## config.mk

```make
export PLATFORM = ihp-sg13g2
export DESIGN_NAME = session_ctrl
export DESIGN_NICKNAME = d
export VERILOG_FILES = /design/src/rtl/session_ctrl.sv
export SDC_FILE = /design/constraint.sdc
export NUM_CORES = 1
export LEC_CHECK = 0
export BUFFER_PORTS_ARGS = -buffer_cell sg13g2_buf_2
export CAP_MARGIN = 20
export CORE_AREA = 18 18 250 253
export CTS_CLUSTER_DIAMETER = 120
export CTS_CLUSTER_SIZE = 7
export DETAILED_ROUTE_END_ITERATION = 8
export DIE_AREA = 0 0 268 271
export PLACE_DENSITY_LB_ADDON = 0.1
export SLEW_MARGIN = 20
export SYNTH_ARGS = -nofsm -noshare
export SYNTH_HDL_FRONTEND = slang
export SYNTH_SLANG_ARGS = --single-unit
export TNS_END_PERCENT = 10
```

## constraint.sdc

```tcl
create_clock -name clk -period 3.5 [get_ports clk]
set_input_delay 0.175 -clock clk [delete_from_list [all_inputs] [get_ports clk]]
set_output_delay 0.175 -clock clk [all_outputs]
set_load 0.02 [all_outputs]
```

## src/rtl/session_ctrl.sv

```systemverilog
// session_ctrl: call setup/teardown FSM with mic FIFO, audio bursts and a one-entry control queue.
// Optional ring/dial timeout is compiled in with SESSION_TIMEOUT_EN.
module session_ctrl #(
    parameter int DATA_W      = 16,
    parameter int ADDR_W      = 8,
    parameter int DEPTH       = 16,
    parameter int PKT_SAMPLES = 4,
    parameter int TIMEOUT     = 1000
) (
    input  logic              clk,
    input  logic              reset,
    input  logic [ADDR_W-1:0] phoneNum,
    input  logic [4:0]        userInp,
    input  logic [1:0]        cmdIn,
    input  logic [DATA_W-1:0] packetIn,
    input  logic              transportBusy,
    input  logic              mic_valid,
    input  logic [DATA_W-1:0] mic_data,
    output logic [1:0]        cmd,
    output logic [DATA_W-1:0] dataOut,
    output logic [ADDR_W-1:0] phoneOut,
    output logic              sessionBusy,
    output logic              micFlag,
    output logic [2:0]        current_state,
    output logic              spk_valid,
    output logic [DATA_W-1:0] spk_data,
    output logic              mic_full,
    output logic              mic_empty,
    output logic              mic_overflow
);
    localparam int AW = $clog2(DEPTH);
    localparam int CW = $clog2(DEPTH + 1);
    localparam int BW = $clog2(PKT_SAMPLES + 1);
    localparam logic [2:0] IDLE = 3'd0, CALLING = 3'd1, RINGING = 3'd2, CONNECTED = 3'd3, HANGUP = 3'd4;
    localparam logic [7:0] OP_CALL = 8'h01, OP_ACCEPT = 8'h02, OP_HANGUP = 8'h03, OP_BUSY = 8'h05;
    localparam logic [1:0] CMD_IDLE = 2'b00, CMD_CTRL = 2'b01, CMD_AUDIO = 2'b10;

    function automatic logic [DATA_W-1:0] ctrlWordOf(input logic [ADDR_W-1:0] addr, input logic [7:0] op);
        return DATA_W'({addr, op});
    endfunction

    logic [2:0]        state, nextState;
    logic [4:0]        prevInp;
    logic              newCmd, dial, answer, hangUp;
    logic [7:0]        rxOp, peerOp, ctrlOp;
    logic [ADDR_W-1:0] rxSrc;
    logic              rxCall, ctrlReq, busyReq, timeout, sentHangup;
    logic              qValid, qValidNext;
    logic [DATA_W-1:0] qWord, qWordNext;
    logic [BW-1:0]     burstLeft;
    logic [DATA_W-1:0] mem [DEPTH];
    logic [AW-1:0]     wrPtr, rdPtr;
    logic [CW-1:0]     count;
    logic              push, pop, exitConn, enterConn, take, loadCtrl, loadAudio;

    assign newCmd     = userInp != prevInp && userInp != 5'd0;
    assign dial       = newCmd && userInp == 5'd1;
    assign answer     = newCmd && userInp == 5'd2;
    assign hangUp     = newCmd && userInp == 5'd3;
    assign rxOp       = packetIn[7:0];
    assign rxSrc      = packetIn[ADDR_W+7:8];
    assign rxCall     = cmdIn == CMD_CTRL && rxOp == OP_CALL;
    assign peerOp     = (cmdIn == CMD_CTRL && rxSrc == phoneOut) ? rxOp : 8'h00;
    assign sentHangup = cmd == CMD_CTRL && !transportBusy && dataOut[7:0] == OP_HANGUP;

    always_comb begin
        nextState = state;
        ctrlReq   = 1'b0;
        ctrlOp    = OP_HANGUP;
        case (state)
            IDLE: begin
                if (dial) begin
                    nextState = CALLING;
                    ctrlReq   = 1'b1;
                    ctrlOp    = OP_CALL;
                end else if (rxCall) nextState = RINGING;
            end
            CALLING: begin
                if (hangUp) begin
                    nextState = IDLE;
                    ctrlReq   = 1'b1;
                end else if (peerOp == OP_ACCEPT) nextState = CONNECTED;
                else if (peerOp == OP_BUSY || peerOp == OP_HANGUP) nextState = IDLE;
                else if (timeout) begin
                    nextState = IDLE;
                    ctrlReq   = 1'b1;
                end
            end
            RINGING: begin
                if (answer) begin
                    nextState = CONNECTED;
                    ctrlReq   = 1'b1;
                    ctrlOp    = OP_ACCEPT;
                end else if (hangUp) begin
                    nextState = IDLE;
                    ctrlReq   = 1'b1;
                end else if (peerOp == OP_HANGUP || timeout) nextState = IDLE;
            end
            CONNECTED: begin
                if (hangUp) begin
                    nextState = HANGUP;
                    ctrlReq   = 1'b1;
                end else if (peerOp == OP_HANGUP) nextState = IDLE;
            end
            HANGUP:  nextState = sentHangup ? IDLE : HANGUP;
            default: nextState = IDLE;
        endcase
    end

    assign exitConn   = state == CONNECTED && nextState != CONNECTED;
    assign enterConn  = state != CONNECTED && nextState == CONNECTED;
    assign busyReq    = rxCall && state != IDLE;
    assign qValidNext = qValid || ctrlReq || busyReq;
    assign qWordNext  = ctrlReq ? ctrlWordOf(state == IDLE ? phoneNum : phoneOut, ctrlOp)
                      : qValid ? qWord : ctrlWordOf(rxSrc, OP_BUSY);
    // An exit from CONNECTED may tear down an audio word even under backpressure.
    assign take       = !transportBusy || (exitConn && cmd == CMD_AUDIO);
    assign loadCtrl   = take && qValidNext && (burstLeft == '0 || exitConn);
    assign loadAudio  = take && !loadCtrl && state == CONNECTED && !exitConn
                      && (burstLeft != '0 || count >= CW'(PKT_SAMPLES));
    assign pop        = loadAudio;
    assign push       = state == CONNECTED && !exitConn && mic_valid && !mic_full;
    assign mic_full   = count == CW'(DEPTH);
    assign mic_empty  = count == '0;

    assign current_state = state;
    assign sessionBusy   = state != IDLE;
    assign micFlag       = state == CONNECTED;

`ifdef SESSION_TIMEOUT_EN
    localparam int TW = $clog2(TIMEOUT + 1);
    logic [TW-1:0] timer;
    logic          waiting;
    assign waiting = state == CALLING || state == RINGING;
    assign timeout = waiting && timer == TW'(TIMEOUT - 1);
    always_ff @(posedge clk or negedge reset) begin
        if (!reset) timer <= '0;
        else timer <= (nextState != state || !waiting) ? '0 : timer + TW'(1);
    end
`else
    assign timeout = 1'b0;
`endif

    always_ff @(posedge clk or negedge reset) begin
        if (!reset) begin
            state        <= IDLE;
            prevInp      <= '0;
            phoneOut     <= '0;
            qValid       <= 1'b0;
            qWord        <= '0;
            cmd          <= CMD_IDLE;
            dataOut      <= '0;
            burstLeft    <= '0;
            wrPtr        <= '0;
            rdPtr        <= '0;
            count        <= '0;
            mic_overflow <= 1'b0;
            spk_valid    <= 1'b0;
            spk_data     <= '0;
        end else begin
            state   <= nextState;
            prevInp <= userInp;
            if (state == IDLE && nextState == CALLING) phoneOut <= phoneNum;
            else if (state == IDLE && nextState == RINGING) phoneOut <= rxSrc;
            qValid <= qValidNext && !loadCtrl;
            qWord  <= qWordNext;
            if (loadCtrl) begin
                cmd     <= CMD_CTRL;
                dataOut <= qWordNext;
            end else if (loadAudio) begin
                cmd     <= CMD_AUDIO;
                dataOut <= mem[rdPtr];
            end else if (take) begin
                cmd     <= CMD_IDLE;
                dataOut <= '0;
            end
            burstLeft <= exitConn ? '0
                       : loadAudio ? (burstLeft != '0 ? burstLeft - BW'(1) : BW'(PKT_SAMPLES - 1))
                       : burstLeft;
            if (exitConn) begin
                wrPtr <= '0;
                rdPtr <= '0;
                count <= '0;
            end else begin
                wrPtr <= wrPtr + AW'(push);
                rdPtr <= rdPtr + AW'(pop);
                count <= count + CW'(push) - CW'(pop);
            end
            if (enterConn) mic_overflow <= 1'b0;
            else if (state == CONNECTED && !exitConn && mic_valid && mic_full) mic_overflow <= 1'b1;
            spk_valid <= state == CONNECTED && cmdIn == CMD_AUDIO;
            if (state == CONNECTED && cmdIn == CMD_AUDIO) spk_data <= packetIn;
        end
    end

    always_ff @(posedge clk) begin
        if (push) mem[wrPtr] <= mic_data;
    end
endmodule
```

# Word-level counts from Yosys, hierarchy flattened
# Memories as Yosys holds them, arrays and structs flattened.
# Index checks and enable logic that the tools add are counted.
# word_totals
ff_bits	85
ramBits	256
input_bits	51
output_inout_bits	51
word_cells	132
n_memories	1
# mem_list
name	depth	word_bits	read_ports	rd_ports_with_merged_regs	wr	line	rtl
mem	16	16	1	0	1	51	logic [DATA_W-1:0] mem [DEPTH];
# classes
add_sub_neg	5
n_lt_le_gt_ge	1
n_eq_ne	24
n_mux	40
n_reduce_logical	47
# op_table
operator	n
16-bit two-way mux	5
3-bit two-way mux	13
8-bit two-way mux	4
1-bit logical AND	26
8-bit by 2-bit equality test with 1-bit output, second input constant	3
3-bit case mux with 5 select lines	1
3-bit by 2-bit equality test with 1-bit output, second input constant	4
5-bit by 2-bit equality test with 1-bit output, second input constant	2
3-bit nonzero test	3
4-bit by 1-bit adder with 4-bit output	2
8-bit by 1-bit equality test with 1-bit output, second input constant	1
8-bit by 3-bit equality test with 1-bit output, second input constant	1
8-bit equality test	1
1-bit two-way mux	8
2-bit two-way mux	4
4-bit two-way mux	2
3-bit by 1-bit equality test with 1-bit output, second input constant	2
3-bit zero test	2
1-bit logical OR	6
3-bit by 2-bit != test with 1-bit output, second input constant	2
2-bit nonzero test	3
5-bit by 1-bit adder with 5-bit output	1
5-bit by 1-bit equality test with 1-bit output, second input constant	1
5-bit equality test, second input constant	1
other kinds (14)	19

# Longest topological paths before layout
# Gate-level depths: netlist of the first run.
# logic_depth
ltp_word	22
ltp_mapped	13
mapped_depth_nobuf	8

# Least setup slack after synthesis of the first run
# Ideal clock, no wire load.
# synth_timing
path_kind	register to register
startpoint	reg state[0], in the netlist current_state[0]
endpoint	mem mem[12][10]
setup_time_ps	122
arrival_time_ps	1763
t_required_ps	3378
slack_ps	1615
path_stages_with_launch	13
n_path_buf	4
synth_period_minus_slack_ps	1885
path_cell_list	dfrbpq_1 -> buf_4 -> nand3b_1 -> buf_2 -> inv_1 -> o21ai_1 -> nor4_2 -> nor2b_1 -> nor2b_2 -> and3_1 -> buf_8 -> buf_8 -> mux2_1
# synth_via
word_cells_on_any_way	23
classes_between	eq/ne: 5; mux: 12; reduce/logical: 6
# synth_lines
element	line	rtl
start: declaration	42	logic [2:0] state, nextState;
start signal: assignment	161	state <= nextState;
3-bit by 2-bit equality test with 1-bit output *	n/a	
net micFlag	23	output logic micFlag,
3-bit case mux with 5 select lines	70	case (state)
3-bit by 2-bit != test with 1-bit output	110	assign exitConn = state == CONNECTED && nextState != CONNECTED;
1-bit logical AND	110	
1-bit zero test	122	assign push = state == CONNECTED && !exitConn && mic_valid && !mic_full;
1-bit logical AND * (3 in a row)	122	
1-bit two-way mux *	197	if (push) mem[wrPtr] <= mic_data;
1-bit two-way mux (not written as such) *	197	
end: declaration	51	
# Mark *: on every way through the listed nets, which the timed path passes. The rest lies on a longest branch.

# Worst setup path after layout of the first run
# layout_timing
startpoint	in userInp[3]
endpoint	mem mem[14][10]
# layout_via
elab_chain_cells	14
word_cells_on_any_way	23
classes_between	eq/ne: 5; mux: 8; reduce/logical: 10
# layout_rtl
element	line	rtl
start: declaration	13	input logic [4:0] userInp,
5-bit != test / 5-bit nonzero test (equally long branches)	56	assign newCmd = userInp != prevInp && userInp != 5'd0;
1-bit logical AND	56	
1-bit logical AND	59	assign hangUp = newCmd && userInp == 5'd3;
3-bit two-way mux	94	end else if (hangUp) begin
3-bit two-way mux	90	if (answer) begin
3-bit case mux with 5 select lines *	70	
3-bit by 2-bit != test with 1-bit output *	110	
1-bit logical AND *	110	
1-bit zero test *	122	
1-bit logical AND * (3 in a row)	122	
1-bit two-way mux *	197	
1-bit two-way mux (not written as such) *	197	
# Mark *: on every way between the ends. The rest lies on a longest branch, timed or not.

==> run_summary.xml, run 1 <==
<?xml version="1.0" encoding="UTF-8"?>
<metrics>
  <group name="sta">
    <metric name="setup_viol" unit="">0</metric>
    <metric name="period_minus_slack" unit="ns">2.568</metric>
    <metric name="worst_clock_skew" unit="ns">0.01041</metric>
    <metric name="setup_total_negative_slack" unit="ns">0</metric>
    <metric name="post_route_clock_period_utilization" unit="%">73.38</metric>
    <metric name="worst_slew_pin_tran" unit="ns">0.5523</metric>
    <metric name="final.setup.worst_slack" unit="ns">0.9318</metric>
    <metric name="hold_violations" unit="">0</metric>
    <metric name="fanout_violations" unit="">0</metric>
    <metric name="max_clock_freq" unit="MHz">389.4</metric>
    <metric name="slew_headroom" unit="%">77.97</metric>
    <metric name="rsz_0062_raised_after_global_routing" unit="">no</metric>
    <metric name="final-max-slew-violation-count" unit="">0</metric>
  </group>
  <group name="final_layout">
    <metric name="antenna_cells" unit="">0</metric>
    <metric name="layout_common_cells" unit="">sg13g2_dfrbpq_1 (341), sg13g2_mux2_1 (306), sg13g2_tiehi (256)</metric>
    <metric name="num-nets-final" unit="">1617</metric>
    <metric name="num-fill-cells" unit="">2389</metric>
    <metric name="area_growth_syn_to_layout" unit="%">18.38</metric>
    <metric name="finalNonFillerCells" unit="">1572</metric>
    <metric name="final_common_cell" unit="">sg13g2_dfrbpq_1</metric>
    <metric name="drive_gt1_share" unit="%">11.39</metric>
  </group>
  <group name="route">
    <metric name="total_routed_length" unit="mm">51.07</metric>
    <metric name="detail_route.iter0.violations" unit="">392</metric>
    <metric name="metal3_length" unit="mm">23.59</metric>
    <metric name="wl_metal2" unit="mm">26.43</metric>
    <metric name="dr.max_layer_used" unit="">Metal4</metric>
    <metric name="drt.antenna.violating_nets" unit="">0</metric>
    <metric name="post_drt_via_cell_ratio" unit="">6.080</metric>
    <metric name="wl_cell" unit="um">32.49</metric>
    <metric name="via_count" unit="">9558</metric>
    <metric name="detail_route.first_pass.iterations" unit="">4</metric>
    <metric name="metal4WireLength" unit="mm">1.054</metric>
    <metric name="dr_drc_count" unit="">0</metric>
  </group>
  <group name="power">
    <metric name="vdd.ir_drop.worst" unit="uV">5656</metric>
    <metric name="power.density_cell_area" unit="nW/um^2">292.4</metric>
    <metric name="static_leakage" unit="uW">1.418</metric>
  </group>
  <group name="setup_path">
    <metric name="terminus_of_the_critical_flop_to_flop_path" unit="">mem[14][10]</metric>
    <metric name="timing.setup.critical_path_class" unit="">input port to flop</metric>
    <metric name="worstReg2RegStart" unit="">current_state[0]</metric>
    <metric name="worst_ep_required_time" unit="ns">3.71</metric>
    <metric name="critical_path_peak_fanout" unit="">8</metric>
    <metric name="worstPathArrival" unit="ns">2.78</metric>
    <metric name="path_common_cell" unit="">sg13g2_nor4_2</metric>
    <metric name="cpMaxStageDelayCell" unit="">sg13g2_dlygate4sd3_1</metric>
    <metric name="ff2ff_setup_slack" unit="ns">1.01</metric>
    <metric name="cp-end-kind" unit="">flop</metric>
    <metric name="worst-r2r-cell-count" unit="">9</metric>
    <metric name="start_kind" unit="">input port</metric>
    <metric name="critical-path-max-stage-delay" unit="ns">0.36</metric>
    <metric name="cells_traversed_along_the_worst_timing_path" unit="">dlygate4sd3_1 -&gt; buf_2 -&gt; xor2_1 -&gt; nor4_2 -&gt; o21ai_1 -&gt; nor4_2 -&gt; nor2b_1 -&gt; and2_1 -&gt; nand3_1 -&gt; buf_1 -&gt; mux2_1</metric>
  </group>
  <group name="cts">
    <metric name="ctsLongestPathBuffers" unit="">3</metric>
    <metric name="clkSlewWorstSetupHoldPaths" unit="ns">0.03</metric>
    <metric name="clk_latency" unit="ns">0.34</metric>
    <metric name="tritoncts" unit="">built</metric>
    <metric name="maximum_level_of_the_cts_h_tree" unit="">3</metric>
    <metric name="clock-root-buffer" unit="">sg13g2_buf_8</metric>
    <metric name="number_of_gates_resized_after_cts" unit="">0</metric>
    <metric name="tritoncts_sinks" unit="">341</metric>
    <metric name="cts_buffers" unit="">58</metric>
  </group>
  <group name="floorplan">
    <metric name="die_x" unit="um">268</metric>
    <metric name="core_region_area" unit="um^2">53350</metric>
    <metric name="io-pin-count" unit="">102</metric>
    <metric name="start_util" unit="%">54.88</metric>
    <metric name="n_tap_cell" unit="">0</metric>
    <metric name="chipHeight" unit="um">271</metric>
    <metric name="dieArea" unit="um^2">72630</metric>
    <metric name="fp-row-count" unit="">61</metric>
  </group>
  <group name="synthesis">
    <metric name="yosys_most_used_dff" unit="">sg13g2_dfrbpq_1</metric>
    <metric name="synth-seq-area-share" unit="%">57.06</metric>
    <metric name="synth.yosys.warnings" unit="">1</metric>
    <metric name="synth_area_per_cell" unit="um^2">25.88</metric>
    <metric name="number_of_distinct_library_cells_after_synthesis" unit="">36</metric>
    <metric name="postSynthRegisterBits" unit="">341</metric>
    <metric name="netlist_area" unit="um^2">29280</metric>
    <metric name="syn_inst" unit="">1131</metric>
  </group>
  <group name="run">
    <metric name="max-cap-violations" unit="">0</metric>
  </group>
  <group name="place">
    <metric name="dpl.cell_count" unit="">1497</metric>
    <metric name="post-dp-hpwl" unit="mm">38.31</metric>
    <metric name="pre_cts_ws" unit="ns">0.9479</metric>
    <metric name="io_buffers" unit="">101</metric>
    <metric name="place.gp.congestion" unit="">0.5234</metric>
  </group>
  <group name="global_routing">
    <metric name="grt_util_all_layers" unit="%">9.181</metric>
    <metric name="grt_max_degree" unit="">9</metric>
    <metric name="grt_pass1_wl" unit="mm">77.59</metric>
    <metric name="first_global_vias" unit="">10470</metric>
    <metric name="gr-total-overflow" unit="">0</metric>
    <metric name="grt_antenna_before_repair" unit="">0</metric>
  </group>
  <group name="hold_path">
    <metric name="timing.hold.worst.class" unit="">input port to flop</metric>
    <metric name="worst_hold_path.num_cells" unit="">2</metric>
    <metric name="hold_path_end" unit="">mem[8][5]</metric>
    <metric name="min-delay-start" unit="">mic_data[5]</metric>
  </group>
  <group name="run_status">
    <metric name="status" unit="">finished clean</metric>
  </group>
</metrics>
==> synth_stat cells (all sizes together), types with 3 or more instances <==
cell | count | area share [%]
dfrbpq | 341 | 57
mux2 | 306 | 19
buf | 110 | 4.0
mux4 | 80 | 10
inv | 35 | 0.66
a21oi | 31 | 0.96
nor2 | 28 | 0.71
o21ai | 22 | 0.68
nand2 | 21 | 0.52
a22oi | 18 | 0.67
and2 | 17 | 0.53
nor2b | 17 | 0.54
nand3 | 15 | 0.46
nor4 | 14 | 0.67
xnor2 | 13 | 0.64
nor3 | 11 | 0.39
nand2b | 10 | 0.31
xor2 | 8 | 0.40
nand4 | 7 | 0.26
a21o | 6 | 0.26
and3 | 4 | 0.17
a221oi | 3 | 0.15
and4 | 3 | 0.15
or2 | 3 | 0.093
or4 | 3 | 0.15
==> per-stage QoR <==
stage	instance area, um^2	utilization (%)	hold WS [ns]	power, uW
2_1_floorplan	31130	-	0.2072	6250
3_3_place_gp	31750	59.52	0.2634	6463
3_5_place_dp	31750	59.52	0.2682	6476
4_1_cts	34590	64.84	0.001466	10160
5_1_grt	34660	64.96	0.002071	10400
6_report	34660	64.96	0.03763	10130
==> worst max-delay path by stage <==
stage	from	endpoint	slack, ns	depth (start not counted)
after floorplan	current_state[0]	mem[12][10]	1.62	12
after global placement	userInp[3]	mem[14][10]	0.96	10
after detailed placement	userInp[3]	mem[15][10]	0.95	10
after CTS	userInp[3]	mem[14][10]	0.91	11
after global routing	userInp[3]	mem[15][11]	0.73	11
final	userInp[3]	mem[14][10]	0.93	11
==> final cells by class <==
cell class                 instances  area [um^2]  share of cell area (%)
clock inverter                     1        7.258                 0.02094
inverter                          35        192.3                  0.5549
multi-input combinational        644        11200                   32.32
tie                              256         1858                   5.361
sequential                       341        16710                   48.20
clock buffer                      65         2752                   7.942
timing repair buffer             230         1940                   5.597
==> cell families (layout without fill, tap and decap cells) <==
family	after synthesis	count (layout)	share of synthesized area (%)
mux	386	386	29.38
flops	341	341	57.06
simple gates	157	157	5.126
buf+inv	145	331	4.648
compound gates	80	80	2.719
xor+xnor	21	21	1.041
other cells	1	256	0.02479
==> critical path, delay by kind of cell <==
kind	cells	cell delay, ns
xor gates and xnor gates	1	0.16
AOI/OAI and AO/OA	1	0.14
muxes	1	0.19
and+or+nand+nor	5	1.33
buffers and inverters	3	0.77
==> flip-flops by register name (all words and copies together), names as in the netlist, 5 cells and up <==
register and cells:
prevInp 5, count 5, mem 256, spk_data 16, qWord 16, dataOut 16, phoneOut 8
==> where the power goes <==
| group | internal, uW | switching, uW |
|---|---|---|
| logic | 341 | 375 |
| clock network | 2490 | 1190 |
| registers | 5620 | 109 |
| total | 8460 | 1680 |
==> metal layers <==
metal	vias to the layer above	track usage [%]
Metal1	5082	-
Metal2	4391	22.18
Metal3	85	15.21
Metal4	0	0.08363
Metal5	-	0
==> what timing repair did <==
item / in CTS / in global routing
hold buffers: 5 / 4
endpoints found under the hold margin: 5 / 4
setup buffers: 0 / 0
No activity file was read; power rests on OpenSTA's default activity.
==> run 2, diff against run 1 <==
Settings changed: CORE_AREA 18 18 250 253 to 18 18 252 255, DIE_AREA 0 0 268 271 to 0 0 270 273.
Clock period 3.5 ns to 2.14 ns, I/O delays scaled along.
==> run 2 against run 1 <==
Flip-flop and latch count unchanged. Cell area up 2.7%. Critical path depth is 1 higher. Clock skew is 0.0039 ns higher. First-iteration DRC count down 8.2%. Sequential power grew 64%. Final cell count grew 3.3%. Non-clock buffer count increased by 52. Highest routed layer unchanged. Die area increased by 1.5%. Largest cell class unchanged. Combinational power increased by 68%. Register-to-register slack got worse by 0.89 ns. Total power up 64%.
==> run_summary.xml, run 2 (synthesized netlist as in run 1, its figures left out) <==
<?xml version="1.0" encoding="UTF-8"?>
<metrics>
  <group name="place">
    <metric name="io_buffers" unit="">101</metric>
    <metric name="post-dp-hpwl" unit="mm">38.40</metric>
    <metric name="place.gp.congestion" unit="">0.4554</metric>
  </group>
  <group name="route">
    <metric name="post_drt_via_cell_ratio" unit="">6.033</metric>
    <metric name="wl_cell" unit="um">32.00</metric>
    <metric name="total_routed_length" unit="mm">51.97</metric>
    <metric name="via_count" unit="">9798</metric>
    <metric name="detail_route.first_pass.iterations" unit="">4</metric>
    <metric name="detail_route.iter0.violations" unit="">360</metric>
    <metric name="dr_drc_count" unit="">0</metric>
    <metric name="drt.antenna.violating_nets" unit="">0</metric>
  </group>
  <group name="run_status">
    <metric name="status" unit="">finished clean</metric>
  </group>
  <group name="cts">
    <metric name="clock-root-buffer" unit="">sg13g2_buf_8</metric>
    <metric name="clkSlewWorstSetupHoldPaths" unit="ns">0.03</metric>
    <metric name="maximum_level_of_the_cts_h_tree" unit="">3</metric>
    <metric name="tritoncts" unit="">built</metric>
    <metric name="cts_buffers" unit="">58</metric>
    <metric name="ctsLongestPathBuffers" unit="">3</metric>
    <metric name="tritoncts_sinks" unit="">341</metric>
    <metric name="clk_latency" unit="ns">0.34</metric>
  </group>
  <group name="final_layout">
    <metric name="final_common_cell" unit="">sg13g2_dfrbpq_1</metric>
    <metric name="antenna_cells" unit="">0</metric>
    <metric name="largest_reg_flops" unit="">256</metric>
    <metric name="layout_common_cells" unit="">sg13g2_dfrbpq_1 (341), sg13g2_mux2_1 (306), sg13g2_tiehi (256)</metric>
    <metric name="drive_gt1_share" unit="%">13.79</metric>
    <metric name="num-nets-final" unit="">1669</metric>
    <metric name="largest-register" unit="">mem</metric>
    <metric name="area_growth_syn_to_layout" unit="%">21.62</metric>
  </group>
  <group name="sta">
    <metric name="setup_total_negative_slack" unit="ns">0</metric>
    <metric name="fanout_violations" unit="">0</metric>
    <metric name="worst_slew_pin_tran" unit="ns">0.4546</metric>
    <metric name="post_route_clock_period_utilization" unit="%">98.69</metric>
    <metric name="rsz_0062_raised_after_global_routing" unit="">yes</metric>
    <metric name="worst_clock_skew" unit="ns">0.01427</metric>
    <metric name="final-max-slew-violation-count" unit="">0</metric>
    <metric name="hold_violations" unit="">0</metric>
    <metric name="max_clock_freq" unit="MHz">473.5</metric>
    <metric name="period_minus_slack" unit="ns">2.112</metric>
    <metric name="setup_viol" unit="">0</metric>
    <metric name="slew_headroom" unit="%">81.87</metric>
  </group>
  <group name="global_routing">
    <metric name="grt_util_all_layers" unit="%">9.203</metric>
    <metric name="grt_pass1_wl" unit="mm">79.19</metric>
    <metric name="grt_max_degree" unit="">9</metric>
    <metric name="first_global_vias" unit="">10750</metric>
    <metric name="gr-total-overflow" unit="">0</metric>
    <metric name="grt_antenna_before_repair" unit="">0</metric>
  </group>
  <group name="floorplan">
    <metric name="start_util" unit="%">53.44</metric>
    <metric name="io-pin-count" unit="">102</metric>
    <metric name="core_region_area" unit="um^2">54780</metric>
    <metric name="die_x" unit="um">270</metric>
    <metric name="dieArea" unit="um^2">73710</metric>
    <metric name="fp-row-count" unit="">62</metric>
    <metric name="chipHeight" unit="um">273</metric>
    <metric name="n_tap_cell" unit="">0</metric>
  </group>
  <group name="setup_path">
    <metric name="critical_path_peak_fanout" unit="">7</metric>
    <metric name="cp-end-kind" unit="">flop</metric>
    <metric name="worstPathArrival" unit="ns">2.32</metric>
    <metric name="start_kind" unit="">input port</metric>
    <metric name="critical-path-max-stage-delay" unit="ns">0.37</metric>
    <metric name="worstReg2RegStart" unit="">prevInp[3]</metric>
    <metric name="ff2ff_setup_slack" unit="ns">0.12</metric>
    <metric name="timing.setup.critical_path_class" unit="">input port to flop</metric>
    <metric name="path_common_cell" unit="">sg13g2_buf_2</metric>
    <metric name="cpMaxStageDelayCell" unit="">sg13g2_dlygate4sd3_1</metric>
    <metric name="worst_ep_required_time" unit="ns">2.35</metric>
    <metric name="timing.critical_path.from" unit="">packetIn[6]</metric>
    <metric name="cells_traversed_along_the_worst_timing_path" unit="">dlygate4sd3_1 -&gt; buf_2 -&gt; or4_1 -&gt; nor4_1 -&gt; and4_1 -&gt; a22oi_1 -&gt; a21o_1 -&gt; a221oi_1 -&gt; buf_8 -&gt; buf_2 -&gt; nand4_1 -&gt; mux2_1</metric>
  </group>
  <group name="power">
    <metric name="clkPwrFrac" unit="%">36.4</metric>
    <metric name="static_leakage" unit="uW">1.473</metric>
    <metric name="power.density_cell_area" unit="nW/um^2">467.5</metric>
    <metric name="vdd.ir_drop.worst" unit="uV">7112</metric>
    <metric name="power" unit="uW">16640</metric>
    <metric name="power.sequential.fraction" unit="%">56.4</metric>
    <metric name="power.share.switching" unit="%">16.68</metric>
    <metric name="share_of_total_power_in_combinational_logic" unit="%">7.2</metric>
    <metric name="switchingPower" unit="uW">2775</metric>
    <metric name="internal-power" unit="uW">13870</metric>
  </group>
  <group name="hold_path">
    <metric name="timing.hold.worst.class" unit="">input port to flop</metric>
    <metric name="min-delay-start" unit="">cmdIn[0]</metric>
  </group>
  <group name="run">
    <metric name="max-cap-violations" unit="">0</metric>
  </group>
</metrics>
run 2: layout make-up:
type | instances | area [um^2]
Inverter | 35 | 192.3
Fill cell | 2417 | 19180
Timing Repair Buffer | 282 | 2858
Sequential cell | 341 | 16710
Tie cell | 256 | 1858
Clock buffer | 65 | 2752
Clock inverter | 1 | 7.258
Multi-Input combinational cell | 644 | 11230
run 2: path summary, 6_finish.rpt:
check | endpoint | depth (start not counted)
worst max register to register | rdPtr[3] | 10
worst min register to register | burstLeft[2] | 1
worst max-delay path | rdPtr[3] | 12
max in group asynchronous | qWord[3] | 5
min in group asynchronous | spk_data[2] | 2
worst min-delay path | spk_data[15] | 3
run 2: power by group through the flow:
stage | sequential (uW) | clock (uW) | combinational, uW
floorplan | 9470 | 0 | 756
global placement | 9440 | 0 | 1120
detailed placement | 9450 | 0 | 1130
CTS | 9380 | 6080 | 1190
global route | 9420 | 6320 | 1320
finish | 9390 | 6050 | 1200
run 2: stage by stage:
stage | hold WS [ns] | cell area, um^2 | utilization (%) | cells | setup slack, ns
global placement | 0.2201 | 32040 | 58.48 | 1510 | 0.1036
finish | 0.06820 | 35600 | 64.99 | 1624 | 0.02794
CTS | 0.001899 | 35500 | 64.79 | 1619 | 0.02511
detailed placement | 0.2282 | 32040 | 58.48 | 1510 | 0.06702
global route | 0.04582 | 35600 | 64.99 | 1624 | -0.01843
floorplan | 0.1392 | 31130 | - | 1386 | 0.2552
run 2: layer usage:
metal | vias up | routed length [um] | share of wire (%) | GRT usage (%)
Metal1 | 5185 | - | - | -
Metal3 | 85 | 23830 | 46 | 15.24
Metal5 | - | 0 | 0 | 0
Metal2 | 4528 | 27630 | 53 | 22.27
Metal4 | 0 | 506 | 0.97 | 0.03541
run 2: worst max-delay path, delay by kind of cell:
kind | cells | cell delay, ns
multiplexers | 1 | 0.17
buffers and inverters | 4 | 0.73
AO/OA/AOI/OAI | 3 | 0.47
AND/OR/NAND/NOR | 4 | 0.84
run 2: what timing repair did:
item,in CTS,in global routing
setup endpoints to repair,0,142
hold buffers,43,1
gates resized for setup,0,9
setup buffers,0,4
hold endpoints to repair,56,4
==> run 3, diff against run 2 <==
Settings changed: CORE_AREA 18 18 252 255 to 18 18 241 267, DIE_AREA 0 0 270 273 to 0 0 259 285.
==> run 3 against run 2 <==
Sequential power is essentially flat. Highest routed layer unchanged. Sequential share of layout area is essentially flat. Register-to-register slack improved by 0.07 ns. Largest power group unchanged. Maximum frequency rose by 4.9%. Count of clock-buffer cells in the layout did not move. Total power about the same. Global-route usage decreased by 0.14 points. Die area increased by 0.14%. Clock skew fell by 0.0077 ns. Clock power hardly changed. Critical endpoint is now count[4].
==> run_summary.xml, run 3 (synthesized netlist as in run 1, its figures left out) <==
<?xml version="1.0" encoding="UTF-8"?>
<metrics>
  <group name="floorplan">
    <metric name="chipHeight" unit="um">285</metric>
    <metric name="die_x" unit="um">259</metric>
    <metric name="core_region_area" unit="um^2">54720</metric>
    <metric name="dieArea" unit="um^2">73820</metric>
    <metric name="fp-row-count" unit="">65</metric>
    <metric name="io-pin-count" unit="">102</metric>
    <metric name="start_util" unit="%">53.50</metric>
    <metric name="n_tap_cell" unit="">0</metric>
  </group>
  <group name="cts">
    <metric name="cts_buffers" unit="">58</metric>
    <metric name="tritoncts_sinks" unit="">341</metric>
    <metric name="clk_latency" unit="ns">0.33</metric>
    <metric name="ctsLongestPathBuffers" unit="">3</metric>
    <metric name="maximum_level_of_the_cts_h_tree" unit="">3</metric>
    <metric name="clock-root-buffer" unit="">sg13g2_buf_8</metric>
    <metric name="tritoncts" unit="">built</metric>
    <metric name="clkSlewWorstSetupHoldPaths" unit="ns">0.03</metric>
  </group>
  <group name="sta">
    <metric name="max_clock_freq" unit="MHz">496.6</metric>
    <metric name="post_route_clock_period_utilization" unit="%">94.11</metric>
    <metric name="fanout_violations" unit="">0</metric>
    <metric name="setup_total_negative_slack" unit="ns">0</metric>
    <metric name="slew_headroom" unit="%">86.54</metric>
    <metric name="worst_slew_pin_tran" unit="ns">0.3375</metric>
    <metric name="final-max-slew-violation-count" unit="">0</metric>
    <metric name="period_minus_slack" unit="ns">2.014</metric>
    <metric name="rsz_0062_raised_after_global_routing" unit="">yes</metric>
    <metric name="hold_violations" unit="">0</metric>
    <metric name="worst_clock_skew" unit="ns">0.006547</metric>
    <metric name="setup_viol" unit="">0</metric>
  </group>
  <group name="final_layout">
    <metric name="num-fill-cells" unit="">2409</metric>
    <metric name="antenna_cells" unit="">0</metric>
    <metric name="largest-register" unit="">mem</metric>
    <metric name="layout_common_cells" unit="">sg13g2_dfrbpq_1 (341), sg13g2_mux2_1 (306), sg13g2_tiehi (256)</metric>
    <metric name="final_util" unit="%">65.09</metric>
    <metric name="num-nets-final" unit="">1680</metric>
    <metric name="drive_gt1_share" unit="%">12.97</metric>
    <metric name="final_common_cell" unit="">sg13g2_dfrbpq_1</metric>
    <metric name="area_growth_syn_to_layout" unit="%">21.66</metric>
    <metric name="largest_reg_flops" unit="">256</metric>
  </group>
  <group name="setup_path">
    <metric name="cpMaxStageDelayCell" unit="">sg13g2_dlygate4sd3_1</metric>
    <metric name="start_kind" unit="">input port</metric>
    <metric name="cells_traversed_along_the_worst_timing_path" unit="">dlygate4sd3_1 -&gt; buf_2 -&gt; or4_1 -&gt; nor4_1 -&gt; and4_1 -&gt; a22oi_1 -&gt; a21o_1 -&gt; a221oi_1 -&gt; buf_4 -&gt; mux2_1 -&gt; a221oi_1</metric>
    <metric name="path_common_cell" unit="">sg13g2_a221oi_1</metric>
    <metric name="critical_path_peak_fanout" unit="">7</metric>
    <metric name="worst_ep_required_time" unit="ns">2.33</metric>
    <metric name="cp-end-kind" unit="">flop</metric>
    <metric name="ff2ff_setup_slack" unit="ns">0.19</metric>
    <metric name="timing.critical_path.max_delay_family" unit="">buffers and inverters</metric>
    <metric name="worstPathArrival" unit="ns">2.20</metric>
    <metric name="critical_path_buf_inv_count" unit="">3</metric>
    <metric name="timing.setup.critical_path_class" unit="">input port to flop</metric>
    <metric name="critical-path-max-stage-delay" unit="ns">0.37</metric>
  </group>
  <group name="place">
    <metric name="post-dp-hpwl" unit="mm">38.45</metric>
    <metric name="io_buffers" unit="">101</metric>
    <metric name="place.gp.congestion" unit="">0.4569</metric>
  </group>
  <group name="global_routing">
    <metric name="first_global_vias" unit="">10720</metric>
    <metric name="groute.layer.metal2.usage" unit="%">21.97</metric>
    <metric name="grt_max_degree" unit="">9</metric>
    <metric name="grt_pass1_wl" unit="mm">77.68</metric>
    <metric name="global_routing_usage_on_metal4" unit="%">0.05770</metric>
    <metric name="top_usage_layer_grt" unit="">Metal2</metric>
    <metric name="gr-total-overflow" unit="">0</metric>
    <metric name="grt_antenna_before_repair" unit="">0</metric>
    <metric name="global_route.usage.metal3" unit="%">14.86</metric>
    <metric name="grt_util_all_layers" unit="%">9.063</metric>
  </group>
  <group name="route">
    <metric name="total_routed_length" unit="mm">51.58</metric>
    <metric name="wl_cell" unit="um">31.55</metric>
    <metric name="detail_route.iter0.violations" unit="">462</metric>
    <metric name="metal4WireLength" unit="um">505</metric>
    <metric name="detail_route.first_pass.iterations" unit="">4</metric>
    <metric name="metal3_length" unit="mm">23.17</metric>
    <metric name="via_count" unit="">9811</metric>
    <metric name="drt.antenna.violating_nets" unit="">0</metric>
    <metric name="wl_metal2" unit="mm">27.91</metric>
    <metric name="dr_drc_count" unit="">0</metric>
    <metric name="post_drt_via_cell_ratio" unit="">6.001</metric>
  </group>
  <group name="run">
    <metric name="max-cap-violations" unit="">0</metric>
  </group>
  <group name="power">
    <metric name="power.density_cell_area" unit="nW/um^2">467.1</metric>
    <metric name="static_leakage" unit="uW">1.469</metric>
    <metric name="vdd.ir_drop.worst" unit="uV">5652</metric>
  </group>
  <group name="run_status">
    <metric name="status" unit="">finished clean</metric>
  </group>
  <group name="hold_path">
    <metric name="timing.hold.worst.class" unit="">input port to async pin</metric>
  </group>
</metrics>
run 3: report_power, final:
group	internal, uW	total, uW	switching (uW)
combinational	596	1230	630
sequential	9190	9380	185
clock	4080	6030	1950
total	13900	16600	2760
run 3: worst paths after layout:
check	to	cells after the start	from
hold reg to reg	qWord[6]	1	qWord[6]
setup reg to reg	count[4]	9	prevInp[2]
max in group asynchronous	wrPtr[0]	3	reset
hold / removal	spk_data[11]	1	reset
setup / recovery	count[4]	11	packetIn[6]
min in group clk	mic_overflow	5	mic_valid
run 3: final cells by class:
class                           instances  area (um^2)  area share [%]
Multi-Input combinational cell        644        11220           31.51
Timing Repair Buffer                  293         2878           8.079
Inverter                               35        192.3          0.5400
Clock buffer                           65         2752           7.728
Tie cell                              256         1858           5.217
Sequential cell                       341        16710           46.90
Clock inverter                          1        7.258         0.02038
run 3: worst register-to-register path: cells and delay by family, from the launching register on:
kind	cells	stage delay [ns]
flops	1	0.18
simple gates	1	0.29
buf+inv	1	0.19
mux	1	0.17
xor+xnor	1	0.14
compound gates	5	0.85
run 3: stage by stage:
step | hold WS, ns | std cells | power [uW] | worst slack, ns | area (um^2)
6_report | 0.04302 | 1635 | 16630 | 0.1261 | 35620
5_1_grt | 0.001286 | 1635 | 17070 | 0.005495 | 35620
3_3_place_gp | 0.2227 | 1523 | 10580 | 0.1252 | 32090
4_1_cts | 0.0003946 | 1631 | 16680 | 0.07013 | 35540
3_5_place_dp | 0.2237 | 1523 | 10600 | 0.09052 | 32090
2_1_floorplan | 0.1392 | 1386 | 10220 | 0.2552 | 31130
run 3: what timing repair did:
action / CTS / global route
hold buffers: 42 / 1
setup buffers: 0 / 3
endpoints found under the hold margin: 55 / 4
gates resized for setup: 0 / 3
setup endpoints to repair: 0 / 70
run 3: routing by layer:
metal   up-vias  part of all wire [%]
Metal1     5211                     -
Metal2     4520                    54
Metal3       80                    45
Metal4        0                  0.98
Metal5        -                     0
